`src/rtl/dpram_gen2.sv`:
```
// Dual-port RAM, one write and one read port on a single clock.
// Byte enables, 1/2-cycle read pipeline, collision mode, post-reset clear.
module dpram_gen2 #(
  parameter int DATA_WIDTH     = 8,
  parameter int ADDR_WIDTH     = 4,
  parameter int RD_LATENCY     = 1,
  parameter int COLLISION_MODE = 0,
  parameter int CLEAR_ON_RESET = 1
) (
  input  logic                    clk,
  input  logic                    reset,
  input  logic                    wr_en,
  input  logic [DATA_WIDTH/8-1:0] wr_be,
  input  logic [ADDR_WIDTH-1:0]   wr_addr,
  input  logic [DATA_WIDTH-1:0]   data_in,
  input  logic                    rd_en,
  input  logic [ADDR_WIDTH-1:0]   rd_addr,
  output logic [DATA_WIDTH-1:0]   data_out,
  output logic                    rd_valid,
  output logic                    init_done,
  output logic                    access_drop
);

  localparam int DEPTH = 2 ** ADDR_WIDTH;
  localparam int NB    = DATA_WIDTH / 8;

  typedef enum logic {CLEAR, READY} state_t;

  state_t                  state;
  logic [ADDR_WIDTH-1:0]   cnt;
  logic [DATA_WIDTH-1:0]   mem [DEPTH];
  logic [DATA_WIDTH-1:0]   old_word;
  logic [DATA_WIDTH-1:0]   merged;
  logic [DATA_WIDTH-1:0]   rd_word;
  logic [DATA_WIDTH-1:0]   s1_data;
  logic                    s1_valid;
  logic                    ready;
  logic                    wr_go;
  logic                    rd_go;

  assign ready    = (state == READY);
  assign wr_go    = ready && wr_en;
  assign rd_go    = ready && rd_en;
  assign old_word = mem[wr_addr];

  always_comb begin
    merged = old_word;
    for (int i = 0; i < NB; i++) begin
      if (wr_be[i]) merged[8*i +: 8] = data_in[8*i +: 8];
    end
  end

  // Write-through forwards the merged word; read-old sees pre-edge contents.
  assign rd_word = (COLLISION_MODE == 1 && wr_go && wr_addr == rd_addr)
                 ? merged : mem[rd_addr];

  always_ff @(posedge clk) begin
    if (!reset) begin
      if (!ready) begin
        mem[cnt] <= '0;
      end else if (wr_go) begin
        mem[wr_addr] <= merged;
      end
    end
  end

  always_ff @(posedge clk or posedge reset) begin
    if (reset) begin
      state       <= (CLEAR_ON_RESET != 0) ? CLEAR : READY;
      cnt         <= '0;
      init_done   <= 1'b0;
      access_drop <= 1'b0;
      data_out    <= '0;
      rd_valid    <= 1'b0;
      s1_data     <= '0;
      s1_valid    <= 1'b0;
    end else begin
      access_drop <= !ready && (wr_en || rd_en);
      if (!ready) begin
        cnt <= cnt + 1'b1;
        if (cnt == ADDR_WIDTH'(DEPTH - 1)) begin
          state     <= READY;
          init_done <= 1'b1;
        end
      end else begin
        init_done <= 1'b1;
      end
      if (RD_LATENCY == 2) begin
        s1_valid <= rd_go;
        if (rd_go) s1_data <= rd_word;
        rd_valid <= s1_valid;
        if (s1_valid) data_out <= s1_data;
      end else begin
        rd_valid <= rd_go;
        if (rd_go) data_out <= rd_word;
      end
    end
  end

endmodule

```
`config.mk`:
```
export PLATFORM = ihp-sg13g2
export DESIGN_NAME = dpram_gen2
export DESIGN_NICKNAME = d
export VERILOG_FILES = /design/src/rtl/dpram_gen2.sv
export SDC_FILE = /design/constraint.sdc
export NUM_CORES = 1
export LEC_CHECK = 0
export BUFFER_PORTS_ARGS = -buffer_cell sg13g2_buf_2
export CAP_MARGIN = 20
export CORE_MARGIN = 22
export CORE_UTILIZATION = 40
export CTS_CLUSTER_DIAMETER = 100
export DETAILED_ROUTE_END_ITERATION = 12
export PLACE_DENSITY = 0.55
export SLEW_MARGIN = 20
export SYNTH_ARGS = -nofsm -noshare
export SYNTH_HDL_FRONTEND = slang
export SYNTH_SLANG_ARGS = --single-unit
```
`constraint.sdc`:
```
create_clock -name clk -period 1.45 [get_ports clk]
set_input_delay 0.0725 -clock clk [delete_from_list [all_inputs] [get_ports clk]]
set_output_delay 0.0725 -clock clk [all_outputs]
set_load 0.05 [all_outputs]
```
* Word level (Yosys, flattened, before mapping) *
Memories as Yosys holds them, arrays and structs flattened. A register that Yosys moved wholly into a read port is not among the register bits.
Cells that the tools add are included.

word-level totals
  word-level logic and storage cells = 32
  memories = 1
  RAM bits = 128
  output and inout port bits = 11
  bits in registers = 8
  input bits = 21

cells by class
  equality and inequality tests = 2
  multiplexer cells = 15
  reductions and logical operators = 8
  $add $sub $neg = 1

memories
  name  depth  width  rd ports  clocked after Yosys merged registers in  write ports  RTL line  text
  mem   16     8      1         1                                        1            31        logic [DATA_WIDTH-1:0] mem [DEPTH];

operators by type and width
  kind                                                            number
  8-bit 2-to-1 mux                                                2
  1-bit 2-to-1 mux                                                12
  8-bit OR reduction                                              1
  4-bit by 1-bit adder with 4-bit output (second input constant)  1
  4-bit == test (second input constant)                           1
  4-bit 2-to-1 mux                                                1
  1-bit logical AND                                               3
  2-bit AND reduction                                             1
  2-bit nonzero test                                              1
  1-bit logical NOT                                               1
  1-bit logical OR                                                1
  1-bit inequality test (second input constant)                   1

* Longest topological paths before layout *
Gate-level depths: netlist of the first run.

  word-level depth = 8
  depth in mapped cells = 8
  mapped depth without buffers = 5

* Worst setup path after synthesis of the first run *
No wires, ideal clock.

  path type = register to register
  start point = register state, in the netlist ready
  end point = memory mem[3][0]
  setup slack = 0.165 ns
  library setup time = 0.122 ns
  clock period less this slack = 1.285 ns
  cell stages (with the launch flop) = 7
  arrival = 1.163 ns
  path buffers = 1
  required time = 1.328 ns
  path through = dfrbpq_1 -> nor2b_2 -> nand3_1 -> a221oi_1 -> and4_1 -> buf_8 -> mux2_1

on the way
  word-level cells in the longest chain between the ends = 8
  elaborated cells between the ends (all ways) = 13
  classes of those cells = mux: 10; reduce/logical: 3

ends and longest elaborated chain
  item                                                RTL line  text
  from (decl)                                         29        state_t state;
  from (signal assigned)                              69        state <= (CLEAR_ON_RESET != 0) ? CLEAR : READY;
  1-bit logical AND                                   42        assign wr_go = ready && wr_en;
  1-bit 2-to-1 mux                                    61        end else if (wr_go) begin
  1-bit 2-to-1 mux                                    59        if (!ready) begin
  1-bit 2-to-1 mux                                    58        if (!reset) begin
  1-bit 2-to-1 mux (implied by the code)              62        mem[wr_addr] <= merged;
  2-bit AND reduction (no line)                       --
  8-bit OR reduction (no line)                        --
  8-bit 2-to-1 mux (no line) (tied with other cells)  --
  to (decl)                                           31

Parallel ways exist; a longest one is shown, timed or not.

* Final worst setup path of the first run *
  start point = register state, in the netlist ready
  end point = memory mem[6][0]

The elaborated chain is that of the path after synthesis.

==> results of run 1 <==
[placed cells by master, fill, tap and decap left out, types with 12 or more instances in the layout]
cell / Yosys / routed
sg13g2_buf_1: 16 / 38
sg13g2_buf_4: 12 / 14
sg13g2_dfrbpq_1: 144 / 143
sg13g2_inv_1: 4 / 20
sg13g2_buf_16: 0 / 16
sg13g2_mux2_1: 142 / 142
sg13g2_nor2_1: 16 / 16
sg13g2_mux4_1: 26 / 26
sg13g2_buf_8: 2 / 38
sg13g2_o21ai_1: 12 / 12
sg13g2_nand2_1: 18 / 18
sg13g2_tiehi: 1 / 128
sg13g2_buf_2: 20 / 42
[metrics by stage]
stage	utilization	total power [mW]	worst slack (ns)	TNS, ns	cells
finish	0.5037	10.59	0.07837	0	737
global route	0.5037	10.86	-0.06772	-0.9043	737
CTS	0.5024	10.63	0.02425	0	733
detailed placement	0.4482	5.866	0.001672	0	663
global placement	0.4482	5.865	0.05864	0	663
floorplan	-	5.769	0.1651	0	620
[state kept, by name (all words and copies together), names as in the netlist]
name	flops
access_drop	1
cnt	4
data_out	8
init_done	1
mem	128
rd_valid	1
ready	1
[final timing paths]
kind                       cells past startpoint  slack [ns]        from          end
max reg2reg                                    8        0.08       ready    mem[6][0]
min                                            4        0.05  rd_addr[3]  data_out[1]
min in group asynchronous                      3        0.38       reset  data_out[7]
max in group asynchronous                      4        0.72       reset  data_out[1]
max                                            8        0.08       ready    mem[6][0]
min reg2reg                                    1        0.31   mem[3][6]    mem[3][6]
[layer usage]
metal,share of wire,vias up,global-route usage,wire [um]
Metal3,0.46,45,0.1049,10090
Metal1,-,2260,-,-
Metal5,0,-,0,0
Metal4,0.011,0,0,233
Metal2,0.53,1888,0.1553,11840
[timing repair]
action | in CTS | in global routing
gates resized for setup | 0 | 3
hold endpoints to repair | 2 | 0
setup buffers | 2 | 4
pin swaps | 3 | 6
gates cloned | 0 | 0
hold buffers | 3 | 0
setup endpoints to repair | 15 | 112
[area by class of cell]
| cell class | instances | share of cell area |
|---|---|---|
| tie cells | 128 | 0.06037 |
| repair buffers | 102 | 0.06674 |
| multi-input cells | 294 | 0.3095 |
| inverters | 4 | 0.001415 |
| clock inverters | 16 | 0.005660 |
| flip-flops and latches | 144 | 0.4586 |
| clock buffers | 49 | 0.09775 |
[synthesized netlist by cell type]
cell type	instances	share of area
sg13g2_a22oi_1	9	0.0079
sg13g2_nor2b_1	8	0.0059
sg13g2_buf_2	20	0.015
sg13g2_a221oi_1	4	0.0047
sg13g2_buf_8	2	0.0038
sg13g2_or2_1	9	0.0066
sg13g2_and2_1	10	0.0073
sg13g2_buf_1	16	0.0094
sg13g2_nand4_1	3	0.0026
sg13g2_xnor2_1	4	0.0047
sg13g2_and3_1	1	0.0010
sg13g2_and4_1	3	0.0035
sg13g2_dfrbpq_1	144	0.57
sg13g2_a21oi_1	11	0.0081
sg13g2_nand2b_1	5	0.0037
sg13g2_nor2_2	1	0.00088
sg13g2_mux2_1	142	0.21
sg13g2_nor2_1	16	0.0094
sg13g2_nor4_1	6	0.0053
sg13g2_buf_4	12	0.014
sg13g2_o21ai_1	12	0.0088
sg13g2_nor2b_2	1	0.0010
sg13g2_tiehi	1	0.00059
sg13g2_inv_1	4	0.0018
sg13g2_and4_2	1	0.0013
sg13g2_nand2b_2	1	0.0012
sg13g2_nand3_1	3	0.0022
sg13g2_nand2_1	18	0.011
sg13g2_mux4_1	26	0.080
[cells by family (layout without fill, tap and decap cells)]
group / Yosys count / in the layout
and+or+nand+nor: 86 / 86
AOI/OAI and AO/OA: 36 / 36
DFF: 144 / 144
xor gates and xnor gates: 4 / 4
muxes: 168 / 168
other: 1 / 128
buffers and inverters: 54 / 171
[worst max-delay path, cell delays in order (launching register included)]
cell and delay (ns):
sg13g2_dfrbpq_2 0.22, sg13g2_nor2b_2 0.15, sg13g2_buf_1 0.10, sg13g2_nand3_1 0.11, sg13g2_a221oi_1 0.19, sg13g2_buf_2 0.14, sg13g2_nand2_1 0.07, sg13g2_buf_4 0.13
sg13g2_mux2_1 0.15
[power by group through the flow]
stage	logic (mW)	clock network, mW	registers (mW)
6_report	0.371	4.76	5.46
3_3_place_gp	0.361	0	5.50
2_1_floorplan	0.252	0	5.52
3_5_place_dp	0.362	0	5.50
5_1_grt	0.404	5.00	5.46
4_1_cts	0.369	4.80	5.46
==> flow_results.org, run 1 <==
** Status
- Run status :: finished with violations
- The checks that failed: fanout limit.

** Synth
- Cell area after technology mapping :: ~0.012 mm^2
- Synthesis inferred 144 register bits.
- Xor/xnor share of the synthesized area :: 0.004696
- Of the total synthesized cell area, the portion taken by AND, OR, NAND and NOR gates is 0.06251.
- In this run, distinct cell masters in the synthesized netlist total 29.
- A synthesized cell averages 25.08 um^2.
- The portion of synthesized area spent on multiplexers is 0.2885.
- Fraction of the mapped netlist area in compound gates :: 0.02947
- Syn. warnings :: 1
- After synthesis, the largest family of logic cells by area is multiplexers.
- Portion of the post-synthesis area used by sequential elements :: 0.5705
- Post-Synthesis Cells :: around 490

** Routing
- The first detailed-routing pass ran for 4 iterations.
- Wire length per cell after detailed routing :: ~30 um
- Number of routed nets with antenna violations :: 0
- In the routed design, unresolved DRC markers number 0.
- Detailed-route vias per instance :: 5.689
- In this run, the number of DRC markers left after iteration 0 of detailed routing was between 150 and 200.
- Number of vias after detailed routing :: around 4.2k
- Final Routed Wirelength :: roughly 22 mm

** Timing
- The count of pins over their slew limit is 0.
- Worst rel slew slack :: 0.8870
- Setup violations remaining at the end of the flow were counted as 0.
- WHS :: between 0.04 and 0.05 ns
- The routed design could run at a clock period as short as approximately 1.4 ns.
- Final number of hold-violating endpoints :: 0
- In the finished design, the share of the clock period the worst path needs comes to 0.9460.
- For the final database, setup skew stands at approximately 0.0056 ns.
- Derived from the worst setup path, the maximum achievable clock frequency is between 0.7 and 0.8 GHz.
- At the pin with the least slew margin, the transition time is 0.2833 ns.
- The number of max-fanout violations in the final report came to 1.

** Worst hold path
- Type of the worst min-delay path :: in2reg

** Die
- Vertical extent of the die :: 219.8 um
- The initial utilization of the core area, before any placement, comes to 0.4048.
- Ports :: 32
- Total number of tap cells :: 0
- The floorplan step defined a die boundary enclosing 0.04832 mm^2.
- The total area inside the core boundary comes to slightly above 0.03 mm^2.
- The initialized floorplan defines 46 standard-cell rows.
- Die span in x :: ~220 um

** Setup path
- In this run the worst path has a maximum fanout of 8.
- CP startpoint kind :: flop
- Crit path DAT :: ~1.6 ns
- CP endpoint kind :: flop
- Critical Setup Path Class :: reg2reg
- Data on the critical path is required at its endpoint by ~1.7 ns.

** Flow run
- The tool flagged a number of max-cap violations equal to 0.

** Power and ir drop
- Proportion of total power due to net switching :: 0.1576
- The worst-case IR drop observed on VDD is a little under 8 mV.
- The share of total power dissipated in sequential elements is 0.515.
- The analysis attributes to net switching a power of between 1.5 and 2 mW.
- Of the total power, combinational logic draws 0.035.
- Clock group share of total power :: 0.450
- Pleak :: ~1100 nW
- Power per cell area :: 688.3 mW/mm^2
- Internal power component :: 8.921 mW

** Place
- At the end of routability-driven placement, the weighted congestion stood at slightly above 0.5.
- Post-DP HPWL :: 16.04 mm
- The placed instances occupy a cell area of around 0.014 mm^2.
- Count of buffers from port buffering :: 31

** GRT
- For this run, the total global-route usage over all layers was measured as 0.06368.
- For this run the aggregate overflow at the end of global routing stands at 0.
- The number of global-route vias before repair came to approximately 4.6k.
- Pin count of the biggest net entering global routing :: 17
- Antenna violations before repair :: 0
- Wire length of the first global-routing pass :: approximately 34 mm

** Layout
- Share of final-layout standard cells stronger than drive strength 1 :: 0.1560
- Nets@finish :: 744
- Sequential Area :: approximately 0.0071 mm^2
- Compared with the post-synthesis result, the final layout area differs by 24.45%.
- The filler cells instantiated in the layout total about 1.6k.
- The multi-input combinational cells in the finished layout cover a total of roughly 0.0048 mm^2.
- After routing the design area is roughly 0.015 mm^2.
- 0 antenna diodes ended up in the layout.

** Clock network
- TritonCTS built the clock tree.
- H-tree levels :: 5
- The cell sitting at the root of the clock tree is a sg13g2_buf_8.
- For the worst-skew pair, the clock arrives at the later sink with an insertion delay of ~0.37 ns.
- Clock-pin slew was measured on the worst setup and hold paths at approximately 0.03 ns.
- The clock net in this run drives a total of around 140 sinks.
- TritonCTS created 49 clock buffers.
- Clock Tree Buf Depth :: 3
Note: power is estimated with default switching activity, not from simulation.
==> inputs of run 2 (changes only) <==
clock period = 1.7 ns   (was 1.45 ns; I/O delays follow)
==> run 2 against run 1 <==
  * Utilization fell by 0.97 points
  * Via count rose by 0.83%
  * Critical path type unchanged
  * First-iteration DRC count shrank 42%
  * Critical path depth fell by 2
  * Hold slack worse by 0.014 ns
  * Global-route usage is 0.082 points lower
  * Fmax down 16%
  * The flow still finishes with violations (fanout limit)
  * Largest cell class unchanged
  * Largest power group unchanged
==> flow_results.org, run 2 (synthesis results as in run 1) <==
** Layout
- Commonest non-fill, non-tap cell in the layout :: sg13g2_dfrbpq_1
- Share of final-layout standard cells stronger than drive strength 1 :: 0.1371
- Count of placed standard cells in the final layout, fillers left out :: 722
- From synthesis to final layout, the design area changed by 22.05%.
- Fill cell count :: between 1.5k and 2k
- Flip-flop count of the largest register, all copies and words added :: about 130
- 0 antenna diodes ended up in the layout.
- Registers take just over 0.007 mm^2.
- Top flop regs :: mem (128), data_out (8), cnt (4)
- At the end of the flow, the number of nets in the layout was ~730.
- Leaving out fill and tap cells, the most frequent cells in the layout are 144 x sg13g2_dfrbpq_1, 142 x sg13g2_mux2_1, 128 x sg13g2_tiehi, 44 x sg13g2_buf_2, 41 x sg13g2_buf_1.
- Footprint of the multi-input gates :: ~0.0048 mm^2
- Register with the most flip-flops :: mem

** Timing
- Subtracting the final worst setup slack from the clock period gives around 1.6 ns.
- For the final database, setup skew stands at roughly 0.0052 ns.
- In the finished design, the share of the clock period the worst path needs comes to 0.9595.
- Fmax :: ~0.6 GHz
- Setup total negative slack :: 0 ns
- Number of max-fanout violations in the final report :: 1
- Final setup vio count :: 0
- Final number of hold-violating endpoints :: 0
- In this run the tightest slew margin relative to its limit is 0.8261.
- Setup repair after global routing could not meet its margin everywhere.
- Pin slew with the least headroom to its limit :: between 0.4 and 0.5 ns
- The count of pins over their slew limit came to 0.

** GRT
- Wire length of the first global-routing pass :: around 34 mm
- The initial antenna violation count came to 0.
- Across every metal layer, demand over resource in global routing totals 0.06286.
- Pin count of the biggest net entering global routing :: 17
- Global-route congestion overflow total :: 0
- Number of global-route vias before repair :: 4742

** Setup path
- Worst path max stage delay :: approximately 0.48 ns
- Together, buffers and inverters on the worst path number 1.
- The critical path goes through buf_1, nand2b_2, o21ai_1, a221oi_1, nand2_1, mux2_1.
- Crit-path max FO :: 8
- The critical path crosses 6 cells after its start point.
- STA classifies the critical path endpoint as a flop.
- Critical Setup Path Class :: reg2reg
- For the worst setup path, the data arrival time is between 1.5 and 2 ns.
- The largest individual stage delay along the critical path comes from the cell sg13g2_nand2_1.
- Kind of cell adding the most delay to the critical path :: simple AND/OR/NAND/NOR gates
- Register-to-Register Path Depth :: 6
- The worst setup path is launched from a flop.
- Crit path required time :: a little under 2 ns

** Clock network
- Counting every sink on the clock net gives between 100 and 150.
- The longest clock path from root to sink contains 3 buffers.
- TritonCTS clock tree :: done
- Clock slew at the register clock pins of the worst setup and hold paths :: 0.03 ns
- Clk root buf :: sg13g2_buf_8
- Buffer count from post-CTS setup fixing :: 0
- H-tree levels :: 5
- Counting the buffers created by CTS gives between 40 and 50.
- Clock latency on the worst-skew pair, taken at its later pin, is 0.37 ns.

** Worst hold path
- Hold path depth :: 3
- Type of the worst min-delay path :: in2reg

** Routing
- After the first detailed-routing iteration, the DRC count stood at ~110.
- Final Routed Wirelength :: around 22 mm
- After detailed routing, no signal wire sits above Metal4.
- Sum of routed wire segments on Metal2 :: ~12 mm
- Wire length per cell after detailed routing :: 30.25 um
- Number of routed nets with antenna violations :: 0
- Wire segments on Metal4 add up to roughly 230 um in the final route.
- The first detailed-routing pass took 4 iterations.
- Number of vias after detailed routing :: between 4k and 5k
- Dividing the detail-routed via count by the number of cells gives 5.856.
- In the detailed route, the total length drawn on Metal3 is around 10 mm.
- In the routed design, unresolved DRC markers number 0.

** Power and ir drop
- Design Power :: 9.004 mW
- Pleak :: around 1100 nW
- The worst-case IR drop observed on VDD is between 7 and 8 mV.
- Power per cell area :: roughly 600 mW/mm^2

** Die
- The die covers 0.04832 mm^2.
- The die is approximately 220 um wide.
- Initial Util :: 0.4048
- Standard cell core area :: roughly 0.031 mm^2
- Ports :: 32
- Standard-cell rows :: 46
- The flow inserted 0 tap cells.
- The die is 219.8 um tall.

** Place
- The count of buffers added on input and output ports is 31.
- Including well taps, the total number of placed cells is 655.
- At the end of routability-driven placement, the weighted congestion stood at approximately 0.50.
- Post-DP HPWL :: roughly 16 mm

** Flow run
- Max_cap viols :: 0

** Status
- The final reports fail on fanout limit.
- Run status :: finished with violations
run 2: timing repair:
action,4_1_cts,5_1_grt
hold buffers,2,0
setup endpoints to repair,0,28
gates resized for setup,0,3
hold endpoints to repair,1,0
run 2: layer usage:
layer   GRT usage  vias to the layer above
Metal1          -                     2249
Metal2     0.1534                     1942
Metal3     0.1035                       37
Metal4          0                        0
Metal5          0                        -
run 2: path summary, 6_finish.rpt:
check                         endpoint  slack [ns]        from
setup / recovery            mem[11][7]        0.07       ready
hold / removal              mem[13][6]        0.03  data_in[6]
setup reg to reg            mem[11][7]        0.07       ready
hold reg to reg              mem[5][4]        0.31   mem[5][4]
max in group asynchronous     rd_valid        1.31       reset
min in group asynchronous  data_out[1]        0.05       reset
run 2: area by class of cell:
type                       count  share of cell area
timing repair buffer          87             0.04833
sequential                   144              0.4674
tie                          128             0.06155
clock buffer                  49             0.09966
inverter                       4            0.001443
multi-input combinational    294              0.3158
clock inverter                16            0.005771
run 2: power by group:
part	internal, mW	switching (mW)
registers	4.64	0.0163
logic	0.142	0.163
clock network	2.82	1.23
total	7.60	1.40
run 2: through the flow:
step	util	cell area (um^2)	hold slack (ns)	setup slack [ns]
6_report	0.4941	15090	0.03167	0.06890
3_5_place_dp	0.4407	13460	0.2971	0.07804
5_1_grt	0.4941	15090	0.02930	-0.09125
3_3_place_gp	0.4407	13460	0.2963	0.07071
2_1_floorplan	-	13290	0.1929	0.4151
4_1_cts	0.4939	15090	0.01862	0.06807
run 2: tightest hold or removal path, delay by kind of cell:
| family | cells | cell delay [ns] |
|---|---|---|
| mux | 1 | 0.12 |
| simple gates | 1 | 0.10 |
| buf+inv | 1 | 0.06 |
==> inputs of run 3 (changes only) <==
clock period = 1.77 ns   (was 1.7 ns; I/O delays follow)
==> run 3 against run 2 <==
  * The run still ends with fanout limit unresolved
  * Largest cell class unchanged
  * Critical path depth is 1 lower
  * Non-clock buffer count down 1
  * Utilization barely moved
  * Combinational power down 4%
  * Critical path type unchanged
  * Critical endpoint is now mem[3][4]
==> flow_results.org, run 3 (synthesis results as in run 1) <==
** Place
- Once placement finished, the instance area stood at 0.01346 mm^2.
- Count of buffers from port buffering :: 31
- Post-DP HPWL :: 15.95 mm
- In this run, placement finished with an instance count of roughly 650.
- Routability-driven placement congestion ratio :: 0.5057

** Die
- The initial utilization of the core area, before any placement, comes to 0.4048.
- The die is 219.8 um wide.
- In this run the standard cell core region covers 0.03055 mm^2.
- Measured along the y axis, the die boundary spans 219.8 um.
- Ports :: 32
- The floorplan step defined a die boundary enclosing a little under 0.05 mm^2.
- Standard-cell rows :: between 40 and 50
- Total number of tap cells :: 0

** Timing
- Setup repair after global routing missed its margin :: false
- Measured against its own limit, the worst slew margin works out to 0.8577.
- Dividing the final minimum period by the clock period gives 0.8800.
- WHS :: a little under 0.08 ns
- The final count of hold timing violations was 0.
- Pin slew with the least headroom to its limit :: 0.3569 ns
- After layout, the minimum clock period comes to 1.558 ns.
- Fmax :: approximately 0.64 GHz
- Pins Over Slew Limit :: 0
- Setup violations remaining at the end of the flow were counted as 0.
- Between clock sinks in the finished design, the worst skew comes to approximately 0.021 ns.
- In the final timing run, aggregate negative setup slack is 0 ns.
- The number of max-fanout violations in the final report is 1.

** Layout
- In the final layout, the registers with the most flip-flops are mem (128), data_out (8), cnt (4).
- Finished layout cell area :: between 0.015 and 0.02 mm^2
- The number of antenna diodes in the final layout is 0.
- Flip-flop count of the largest register, all copies and words added :: ~130
- More flip-flops sit in one register than any other, and that register is mem.
- Once layout is complete, the cells apart from fillers number 721.
- Leaving out fill and tap cells, the most frequent cell in the layout is sg13g2_dfrbpq_1.
- Compared with the post-synthesis result, the final layout area differs by 22.08%.
- The top cell types in the final layout, fill and taps aside, are 144 x sg13g2_dfrbpq_1, 142 x sg13g2_mux2_1, 128 x sg13g2_tiehi, 43 x sg13g2_buf_2, 39 x sg13g2_buf_1.
- Fin util :: 0.4942
- Share of final-layout standard cells stronger than drive strength 1 :: 0.1345
- The net count of the finished layout is between 700 and 800.

** Clock network
- The H-tree was split into 5 levels.
- In this run the post-CTS setup repair buffer count came out at 0.
- Counting every sink on the clock net gives 144.
- Clock tree synthesis inserted a total of slightly below 50 buffers.
- Clk root buf :: sg13g2_buf_8
- Later-pin clock latency in the skew report :: 0.38 ns
- Clock slew at the register clock pins of the worst setup and hold paths :: 0.03 ns
- Clock Tree Buf Depth :: 3
- TritonCTS clock tree :: done

** Status
- Violations in the final reports :: fanout limit
- Run status :: finished with violations

** Routing
- Number of routed nets with antenna violations :: 0
- Sum of routed wire segments on Metal2 :: about 12 mm
- DRC violations left :: 0
- Detailed-route vias per instance :: about 5.8
- Total Metal3 wirelength after detailed routing :: around 10 mm
- Dividing the detail-routed wire length by the instance count gives slightly above 30 um.
- Final Routed Wirelength :: between 20 and 25 mm
- The first routing iteration left roughly 200 violations.
- The first detailed-routing pass ran for 4 iterations.
- Number of vias after detailed routing :: between 4k and 5k
- Detailed routing placed a total of roughly 150 um of wire on Metal4.
- After detailed routing, no signal wire sits above Metal4.

** Worst hold path
- Type of the worst min-delay path :: in2reg

** GRT
- Global-route congestion overflow total :: 0
- Number of global-route vias before repair :: ~4.6k
- Antenna violations before repair :: 0
- Overall global routing resource usage :: 0.06384
- Pin count of the biggest net entering global routing :: 17
- The first global-routing pass estimated approximately 34 mm of wire.

** Setup path
- Critical path endpoint :: mem[3][4]
- CP startpoint kind :: flop
- Launch instance of the worst register-to-register path :: ready
- Crit path from :: ready
- Critical Setup Path Class :: reg2reg
- Data on the critical path is required at its endpoint by slightly above 2 ns.
- Crit-path max FO :: 8
- Worst reg2reg path endpoint :: mem[3][4]
- Register-to-Register Path Depth :: 5
- Minimum setup slack among reg-to-reg paths :: 0.21 ns
- STA puts the critical path data arrival time at 1.82 ns.
- The worst setup path is captured at a flop.

** Power and ir drop
- Pleak :: ~1100 nW
- IR analysis of the VDD net gives a maximum drop of a little under 6 mV.
- Power spread over the standard cell area amounts to approximately 570 mW/mm^2.

** Flow run
- Max_cap viols :: 0
-- run 3: power breakdown --
part,internal [mW],total [mW],switching (mW)
Sequential,4.46,4.47,0.0161
Combinational,0.137,0.293,0.156
Clock,2.71,3.90,1.19
-- run 3: layer usage --
metal | GRT usage | vias up
Metal3 | 0.1077 | 30
Metal2 | 0.1524 | 1889
Metal4 | 0 | 0
Metal5 | 0 | -
Metal1 | - | 2234
-- run 3: layout make-up --
cell class	count	area [um^2]
Multi-Input combinational cell	294	4763
Sequential cell	144	7054
Clock inverter	16	87.09
Tie cell	128	929.0
Fill cell	1698	15450
Inverter	4	21.77
Timing Repair Buffer	86	736.6
Clock buffer	49	1504
-- run 3: worst min path at each step --
stage                          start           to  slack (ns)  cells after the start
final                     data_in[0]   mem[14][0]        0.08                      3
after global routing      rd_addr[3]  data_out[3]        0.04                      4
after global placement     init_done    init_done        0.30                      1
after detailed placement       rd_en  access_drop        0.30                      3
after CTS                      reset  data_out[7]       0.002                      2
after floorplan                rd_en  access_drop        0.20                      2
-- run 3: critical path, cell delays in order (launching register included) --
cell             delay, ns
sg13g2_dfrbpq_1       0.22
sg13g2_nor2b_2        0.17
sg13g2_nand3_1        0.17
sg13g2_a221oi_1       0.24
sg13g2_and4_1         0.43
sg13g2_mux2_1         0.23
-- run 3: timing repair --
action,in CTS,in global routing
resized for setup,0,0
hold buffers,2,1
endpoints found under the hold margin,1,1
-- run 3: through the flow --
stage | setup slack (ns) | power, mW
final | 0.2123 | 8.662
after global routing | 0.1417 | 8.902
after CTS | 0.1812 | 8.698
after detailed placement | 0.1799 | 4.796
after global placement | 0.2493 | 4.793
after floorplan | 0.4851 | 4.726
